`config.mk`:
```
export PLATFORM = ihp-sg13g2
export DESIGN_NAME = spi_rx_fifo_flat
export DESIGN_NICKNAME = d
export VERILOG_FILES = /design/src/rtl/spi_rx_fifo_if.sv /design/src/rtl/spi_rx_fifo.sv /design/src/flat_wrapper.sv
export SDC_FILE = /design/constraint.sdc
export NUM_CORES = 1
export LEC_CHECK = 0
export BUFFER_PORTS_ARGS = -buffer_cell sg13g2_buf_2
export CORE_AREA = 35 35 142 145
export CTS_CLUSTER_SIZE = 5
export DETAILED_ROUTE_END_ITERATION = 16
export DIE_AREA = 0 0 177 180
export GPL_ROUTABILITY_DRIVEN = 0
export PLACE_DENSITY = 0.84
export RECOVER_POWER = 25
export SETUP_SLACK_MARGIN = 0.15
export SLEW_MARGIN = 10
export SYNTH_ARGS = -nofsm -noshare
export SYNTH_HDL_FRONTEND = slang
export SYNTH_SLANG_ARGS = --single-unit
```
`constraint.sdc`:
```
create_clock -name clk -period 3.19 [get_ports clk]
set_clock_uncertainty 0.2 [all_clocks]
set_input_delay 0.319 -clock clk [delete_from_list [all_inputs] [get_ports clk]]
set_output_delay 0.319 -clock clk [all_outputs]
set_load 0.01 [all_outputs]
```
`src/rtl/spi_rx_fifo_if.sv`:
```
// spi_rx_fifo_if: SPI pins plus the receive-word stream and status bundle; SPI_RX_SOF_EN adds out_sof
interface spi_rx_fifo_if #(
  parameter int WIDTH = 8,
  parameter int DEPTH = 4
);
  logic                   spi_sck;
  logic                   spi_csn;
  logic                   spi_sdi;
  logic [WIDTH-1:0]       out_data;
  logic                   out_valid;
  logic                   out_ready;
  logic [$clog2(DEPTH):0] level;
  logic                   busy;
  logic                   overflow;
  logic                   overflow_clr;
`ifdef SPI_RX_SOF_EN
  logic                   out_sof;
`endif
  modport master (
    output spi_sck, spi_csn, spi_sdi, out_ready, overflow_clr,
`ifdef SPI_RX_SOF_EN
    input  out_sof,
`endif
    input  out_data, out_valid, level, busy, overflow
  );
  modport slave (
    input  spi_sck, spi_csn, spi_sdi, out_ready, overflow_clr,
`ifdef SPI_RX_SOF_EN
    output out_sof,
`endif
    output out_data, out_valid, level, busy, overflow
  );
endinterface

```
`src/rtl/spi_rx_fifo.sv`:
```
// spi_rx_fifo: oversampling SPI slave receiver with show-ahead word FIFO; SPI_RX_SOF_EN tags first word of each frame
module spi_rx_fifo #(
  parameter int WIDTH       = 8,
  parameter int DEPTH       = 4,
  parameter bit CPOL        = 1'b0,
  parameter bit CPHA        = 1'b0,
  parameter int SYNC_STAGES = 2
) (
  input logic          clk,
  input logic          rst_n,
  spi_rx_fifo_if.slave bus
);
  localparam int AW = $clog2(DEPTH);
  localparam int CW = $clog2(WIDTH);
`ifdef SPI_RX_SOF_EN
  localparam int EW = WIDTH + 1;
`else
  localparam int EW = WIDTH;
`endif
  logic [SYNC_STAGES+1:0] r_sck;
  logic [SYNC_STAGES+1:0] r_csn;
  logic [SYNC_STAGES:0]   r_sdi;
  logic [WIDTH-2:0]       r_shift;
  logic [CW-1:0]          r_cnt;
  logic [AW:0]            r_wptr;
  logic [AW:0]            r_rptr;
  logic [EW-1:0]          r_mem [DEPTH];
  logic [EW-1:0]          r_head;
  logic                   r_ovf;
  logic                   w_sck;
  logic                   w_sck_prev;
  logic                   w_csn;
  logic                   w_csn_prev;
  logic                   w_edge;
  logic                   w_done;
  logic                   w_full;
  logic                   w_empty;
  logic                   w_pop;
  logic                   w_push;
  logic [WIDTH-1:0]       w_word;
  logic [EW-1:0]          w_entry;
  logic [AW:0]            w_rnext;
  logic [AW:0]            w_wnext;
  // the chains are one flop longer than the synchroniser so edges compare two settled samples
  assign w_sck      = r_sck[SYNC_STAGES];
  assign w_sck_prev = r_sck[SYNC_STAGES+1];
  assign w_csn      = r_csn[SYNC_STAGES];
  assign w_csn_prev = r_csn[SYNC_STAGES+1];
  assign w_edge     = ~w_csn & ((CPOL ^ CPHA) ? (w_sck_prev & ~w_sck) : (w_sck & ~w_sck_prev));
  assign w_done     = w_edge && (r_cnt == CW'(WIDTH - 1));
  assign w_word     = {r_shift, r_sdi[SYNC_STAGES]};
  assign w_full     = (r_wptr[AW] != r_rptr[AW]) && (r_wptr[AW-1:0] == r_rptr[AW-1:0]);
  assign w_empty    = r_wptr == r_rptr;
  assign w_pop      = ~w_empty & bus.out_ready;
  assign w_push     = w_done & (~w_full | w_pop);
  assign w_rnext    = r_rptr + (AW+1)'(w_pop);
  assign w_wnext    = r_wptr + (AW+1)'(w_push);
`ifdef SPI_RX_SOF_EN
  logic r_sof_arm;
  assign w_entry     = {r_sof_arm, w_word};
  assign bus.out_sof = r_head[WIDTH] & ~w_empty;
  // arm on csn fall; any completed word (kept or dropped) consumes the flag
  always_ff @(posedge clk or negedge rst_n)
    if (!rst_n) r_sof_arm <= 1'b0;
    else if (w_csn_prev & ~w_csn) r_sof_arm <= 1'b1;
    else if (w_done) r_sof_arm <= 1'b0;
`else
  assign w_entry = w_word;
`endif
  assign bus.out_data  = r_head[WIDTH-1:0];
  assign bus.out_valid = ~w_empty;
  assign bus.level     = r_wptr - r_rptr;
  assign bus.busy      = ~w_csn;
  assign bus.overflow  = r_ovf;
  // input synchronisers with edge-history stage
  always_ff @(posedge clk or negedge rst_n)
    if (!rst_n) begin
      r_sck <= {(SYNC_STAGES+2){CPOL}};
      r_csn <= '1;
      r_sdi <= '0;
    end else begin
      r_sck <= {r_sck[SYNC_STAGES:0], bus.spi_sck};
      r_csn <= {r_csn[SYNC_STAGES:0], bus.spi_csn};
      r_sdi <= {r_sdi[SYNC_STAGES-1:0], bus.spi_sdi};
    end
  // MSB-first deserialiser; csn rise drops any partial word
  always_ff @(posedge clk or negedge rst_n)
    if (!rst_n) begin
      r_cnt   <= '0;
      r_shift <= '0;
    end else if (w_csn & ~w_csn_prev) r_cnt <= '0;
    else if (w_edge) begin
      r_shift <= w_word[WIDTH-2:0];
      r_cnt   <= w_done ? '0 : r_cnt + CW'(1);
    end
  // pointers, sticky overflow and registered show-ahead head word
  always_ff @(posedge clk or negedge rst_n)
    if (!rst_n) begin
      r_wptr <= '0;
      r_rptr <= '0;
      r_ovf  <= 1'b0;
      r_head <= '0;
    end else begin
      r_wptr <= w_wnext;
      r_rptr <= w_rnext;
      r_ovf  <= (w_done & w_full & ~w_pop) | (r_ovf & ~bus.overflow_clr);
      if (w_rnext != w_wnext) r_head <= (w_rnext == r_wptr) ? w_entry : r_mem[w_rnext[AW-1:0]];
    end
  // storage array, written at the tail on every accepted word
  always_ff @(posedge clk)
    if (w_push) r_mem[r_wptr[AW-1:0]] <= w_entry;
endmodule

```
`src/flat_wrapper.sv`:
```
// flat-port wrapper written by rule: the top's interface ports become plain ports
module spi_rx_fifo_flat 
#(
  parameter int WIDTH       = 8,
  parameter int DEPTH       = 4,
  parameter bit CPOL        = 1'b0,
  parameter bit CPHA        = 1'b0,
  parameter int SYNC_STAGES = 2
)
  (clk, rst_n, bus_spi_sck, bus_spi_csn, bus_spi_sdi, bus_out_ready, bus_overflow_clr, bus_out_data, bus_out_valid, bus_level, bus_busy, bus_overflow);
  spi_rx_fifo_if #(.WIDTH(WIDTH), .DEPTH(DEPTH)) bus_i ();
  input logic clk;
  input logic rst_n;
  input wire logic [$bits(bus_i.spi_sck)-1:0] bus_spi_sck;
  input wire logic [$bits(bus_i.spi_csn)-1:0] bus_spi_csn;
  input wire logic [$bits(bus_i.spi_sdi)-1:0] bus_spi_sdi;
  input wire logic [$bits(bus_i.out_ready)-1:0] bus_out_ready;
  input wire logic [$bits(bus_i.overflow_clr)-1:0] bus_overflow_clr;
  output wire logic [$bits(bus_i.out_data)-1:0] bus_out_data;
  output wire logic [$bits(bus_i.out_valid)-1:0] bus_out_valid;
  output wire logic [$bits(bus_i.level)-1:0] bus_level;
  output wire logic [$bits(bus_i.busy)-1:0] bus_busy;
  output wire logic [$bits(bus_i.overflow)-1:0] bus_overflow;
  assign bus_i.spi_sck = bus_spi_sck;
  assign bus_i.spi_csn = bus_spi_csn;
  assign bus_i.spi_sdi = bus_spi_sdi;
  assign bus_i.out_ready = bus_out_ready;
  assign bus_i.overflow_clr = bus_overflow_clr;
  assign bus_out_data = bus_i.out_data;
  assign bus_out_valid = bus_i.out_valid;
  assign bus_level = bus_i.level;
  assign bus_busy = bus_i.busy;
  assign bus_overflow = bus_i.overflow;
  spi_rx_fifo #(.WIDTH(WIDTH), .DEPTH(DEPTH), .CPOL(CPOL), .CPHA(CPHA), .SYNC_STAGES(SYNC_STAGES)) u_core (.clk(clk), .rst_n(rst_n), .bus(bus_i));
endmodule
```
# After elaboration in Yosys (flattened, before gate mapping)
# Memories as Yosys holds them, arrays and structs flattened.
# Index checks and enable logic that the tools add are counted.
# Widths: inputs -> output; s select.
# totals
register_bits,36
latchBits,0
ramBits,32
rom_bits,0
wordCells,48
memories,1
# classes
addsub,4
n_mul,0
n_div,0
order_cmp,0
n_eq_ne,6
shift,0
muxes,6
bitwise,18
reduce_logical,4
# memory_table
name,words,width,rd,rd_ports_with_merged_regs,write_ports,line,text
u_core.r_mem,4,8,1,0,1,spi_rx_fifo.sv:27,logic [EW-1:0] r_mem [DEPTH];
# ops
operator,count
$mux 3,3
$and 1x1->1,8
$mux 8,1
$not 1->1,8
$add 3x1->3,2
$eq 3x3->1,2
$add 3x1->3 const B,1
$eq 3x3->1 const B,1
$ne 3x3->1,1
$sub 3x3->3,1
$eq 2x2->1,1
$logic_and 1x1->1,2
$mux 1,2
$or 1x1->1,2
$reduce_and 2->1,1
$reduce_bool 2->1,1
$ne 1x1->1,1

# Logic depth before layout (Yosys ltp)
# depth
depth_word,7
depth_mapped,10
ltp_nobuf,7

# Worst setup path before layout
# No wires, ideal clock.
# synth_timing
path_kind,reg-to-reg
from,reg u_core.r_wptr[2]
to,reg u_core.r_head[0] (netlist: u_core.bus.out_data[0])
setup_time_ns,0.118
t_arrival_ns,1.452
t_required_ns,2.872
setup_slack_ns,1.420
path_stages_with_launch,9
period_less_slack_ns,1.770
path_cell_list,dfrbpq_1 xnor2_1 nand3_1 buf_4 a221oi_1 or4_1 nand4_1 buf_4 mux2_1
# synth_between
elab_chain_cells,7
word_cells_on_any_way,14
cone_classes,add/sub: 2; eq/ne: 4; mux: 1; bitwise: 5; reduce/logical: 1; memory: 1
# synth_lines
item,line,text
start: declaration,spi_rx_fifo.sv:25,logic [AW:0] r_wptr;
start signal: assignment,spi_rx_fifo.sv:104,r_wptr <= w_wnext;
$eq 3x3->1 (*),spi_rx_fifo.sv:53,assign w_empty = r_wptr == r_rptr;
$not 1->1 (*),--,
via bus_out_valid,flat_wrapper.sv:20,output wire logic [$bits(bus_i.out_valid)-1:0] bus_out_valid;
$and 1x1->1 (*),spi_rx_fifo.sv:54,assign w_pop = ~w_empty & bus.out_ready;
$or 1x1->1,spi_rx_fifo.sv:55,assign w_push = w_done & (~w_full | w_pop);
$and 1x1->1,spi_rx_fifo.sv:55,
$add 3x1->3,spi_rx_fifo.sv:57,assign w_wnext = r_wptr + (AW+1)'(w_push);
$ne 3x3->1,spi_rx_fifo.sv:107,if (w_rnext != w_wnext) r_head <= (w_rnext == r_wptr) ? w_entry : r_mem[w_rnext[AW-1:0]];
end signal: assignment,spi_rx_fifo.sv:107,
end: declaration,spi_rx_fifo.sv:28,logic [EW-1:0] r_head;
# The timed path passes the listed nets; every way through them passes the cells marked *.
# A chain may end at the register's enable or synchronous reset.

# Worst setup path in the final report
# layout_timing
from,reg u_core.r_rptr[1]
to,reg u_core.r_head[0] (netlist: u_core.bus.out_data[0])
# layout_between
elab_chain_cells,7
word_cells_on_any_way,14
cone_classes,add/sub: 2; eq/ne: 4; mux: 1; bitwise: 5; reduce/logical: 1; memory: 1
# layout_lines
item,line,text
start: declaration,spi_rx_fifo.sv:26,logic [AW:0] r_rptr;
start signal: assignment,spi_rx_fifo.sv:105,r_rptr <= w_rnext;
$eq 3x3->1 or $eq 2x2->1 (tied branches),"spi_rx_fifo.sv:53, spi_rx_fifo.sv:52",
$not 1->1 or $logic_and 1x1->1 (tied branches),"spi_rx_fifo.sv:54, spi_rx_fifo.sv:52",
$and 1x1->1 or $not 1->1 (tied branches),"spi_rx_fifo.sv:54, spi_rx_fifo.sv:55",
$or 1x1->1,spi_rx_fifo.sv:55,
$and 1x1->1,spi_rx_fifo.sv:55,
$add 3x1->3,spi_rx_fifo.sv:57,
$ne 3x3->1,spi_rx_fifo.sv:107,
# Several ways; a longest one is shown, not always the timed one.

==> impl_metrics.ini <==
[status]
outcome = finished with violations
violations = max-fanout violations

[global_routing]
first_global_vias = 2354
grt_pass1_wl_mm = 15.3
grt_start_max_net_pins = 17
antenna_found_initial = 0
grt_use_total_pct = 4.19
grt_overflow = 0

[finish]
nNetsFinal = 389
antenna_cells = 0
fin_util_pct = 63.7
layout-drive-gt1-share_pct = 9.69
areaGrowthSynthToFinish_pct = 17.2

[logic_synthesis]
synth_ff_type = dfrbpq_1
synth.most_common_cell = dfrbpq_1
syn_avg_cell_area_um2 = 20.8
synth_cell_type_count = 29
yosysTopAreaCell = dfrbpq_1
syn_inst = 295
synth_common_cells = dfrbpq_1, mux2_1, nor2_1, nor2b_1, o21ai_1
yosysSeqAreaShare_pct = 54.3
ys_seq_elements = 68
synthTopCellsByArea = dfrbpq_1, mux2_1, mux4_1
yosysWarningCount = 1
syn_area_um2 = 6130
yosys.area.top_type_share_pct = 54.3

[sta]
hold_viol = 0
fmax_ghz = 0.400
tightest_slew_ps = 575
setup_viol_count_final = 0
fin_crit_ps = 2500
fin_setup_tns_ps = 0
rsz0062_at_grt = no
max_slew_margin_pct = 77.1
finalMaxSlewViolations = 0
drv_fanout = 1
finalCritPeriodShare_pct = 78.3

[setup_path]
start_kind = flip-flop
worst_ep_arrival_time_ps = 2520
cp_data_required_time_ps = 3210
path_class = flip-flop to flip-flop
worst_setup_path_end_kind = flip-flop
crit_path_max_fanout = 8

[power_and_ir_drop]
total_power_uw = 2850
p_leak_uw = 0.301
power_density_nw_per_um2 = 397
peakVddDrop_mv = 2.83

[floorplan]
die_y_um = 180
io_pins = 21
core.rowCount = 28
coreArea_um2 = 11300
die-area_um2 = 31900
start_util_pct = 54.4
die_w_um = 177
tapCellCount = 0

[placement]
hpwl_mm = 7.10
portBuffers = 20

[drt]
metal2_length_mm = 5.24
drc_errors = 0
wl_mm = 9.65
drtIter0Drc = 81
wl_metal4_um = 217
drtPass1Iterations = 6
vias_per_cell = 5.90
post_drt_wl_per_cell_um = 24.6
wl_metal3_mm = 4.20
ant_nets = 0
routed-via-count = 2314

[clock_network]
postCtsSetupBuffers = 0
clock_path_buffers = 2
cts_tree = done
root_buffer = buf_4
clkSlewWorstSetupHoldPaths_ps = 30
worstSkewPairLatency_ps = 340
h-tree-depth = 4
cts_made_buffers = 17
cts_num_sinks = 68

[worst_hold_path]
hold_path.class = flip-flop to flip-flop

[flow_run]
drv_cap = 0
critical path, stage by stage (launching register included):
cell	delay (ps)
dfrbpq_1	190
buf_1	310
buf_1	250
buf_1	190
nor2_1	90
a221oi_1	230
o21ai_1	130
nand4_1	70
nand4_1	490
mux2_1	240
cell type report:
class / count / area [um^2]
Tie cell: 32 / 232
Inverter: 10 / 59.9
Clock buffer: 17 / 392
Sequential cell: 68 / 3330
Fill cell: 544 / 4090
Timing Repair Buffer: 53 / 501
Multi-Input combinational cell: 200 / 2610
Clock inverter: 12 / 65.3
metrics by stage:
stage	hold slack [ps]	instance area (um^2)	setup slack (ps)	cells
global route	11.8	7190	492	392
finish	2.22	7190	692	392
floorplan	-16.4	6360	1420	326
detailed placement	-13.1	6580	725	354
CTS	5.85	7190	718	392
global placement	-15.4	6580	817	354
routing by layer:
layer | up-vias | track usage (%) | share of wire, %
Metal1 | 1246 | - | -
Metal2 | 1011 | 10.6 | 54
Metal3 | 57 | 6.53 | 43
Metal4 | 0 | 0 | 2.2
Metal5 | - | 0 | 0
repair_timing:
action | in CTS | in global routing
hold buffers | 9 | 0
endpoints found under the setup margin | 0 | 0
resized for setup | 0 | 0
endpoints found under the hold margin | 9 | 0
state kept, by name, indices dropped and copies added, names as in the netlist:
| register | cells |
|---|---|
| u_core.r_shift | 7 |
| u_core.r_mem | 32 |
| u_core.r_sck | 4 |
| u_core.r_sdi | 3 |
| u_core.r_rptr | 3 |
| u_core.bus.out_data | 8 |
| u_core.r_cnt | 3 |
| u_core.r_csn | 4 |
| u_core.r_wptr | 3 |
| u_core.bus.overflow | 1 |
report_power, final:
part	switching (uW)	internal [uW]
Clock	242	389
Sequential	76.6	1310
Combinational	381	458
Total	699	2150
kinds of logic (layout without fill, tap and decap cells):
logic type | Yosys count | count (layout) | share of synthesized area, %
xor+xnor | 12 | 12 | 2.84
simple gates | 90 | 90 | 12.9
flops | 68 | 68 | 54.3
compound gates | 35 | 35 | 5.53
mux | 63 | 63 | 21.2
buf+inv | 26 | 92 | 3.11
other cells | 1 | 32 | 0.118
final timing paths:
path	depth (start not counted)	start	slack [ps]	to
max	9	u_core.r_rptr[1]	690	u_core.bus.out_data[0]
min	0	u_core.r_sck[0]	2	u_core.r_sck[1]
max reg2reg	9	u_core.r_rptr[1]	690	u_core.bus.out_data[0]
min reg2reg	0	u_core.r_sck[0]	2	u_core.r_sck[1]
max in group asynchronous	3	rst_n	2300	u_core.r_shift[0]
min in group asynchronous	2	rst_n	190	u_core.r_sck[2]
layout by cell type (no fill, tap or decap), types with 8 or more instances in the layout:
cell type      count
inv_1             21
nor2b_1           21
buf_1             25
buf_2             19
a21oi_1           12
xnor2_1            9
mux2_1            55
buf_8             16
nor2_1            27
dfrbpq_1          68
nand2_1            8
nand2b_1          10
tiehi             32
o21ai_1           17
dlygate4sd3_1      9
mux4_1             8
Note: power is estimated with default switching activity, not from simulation.
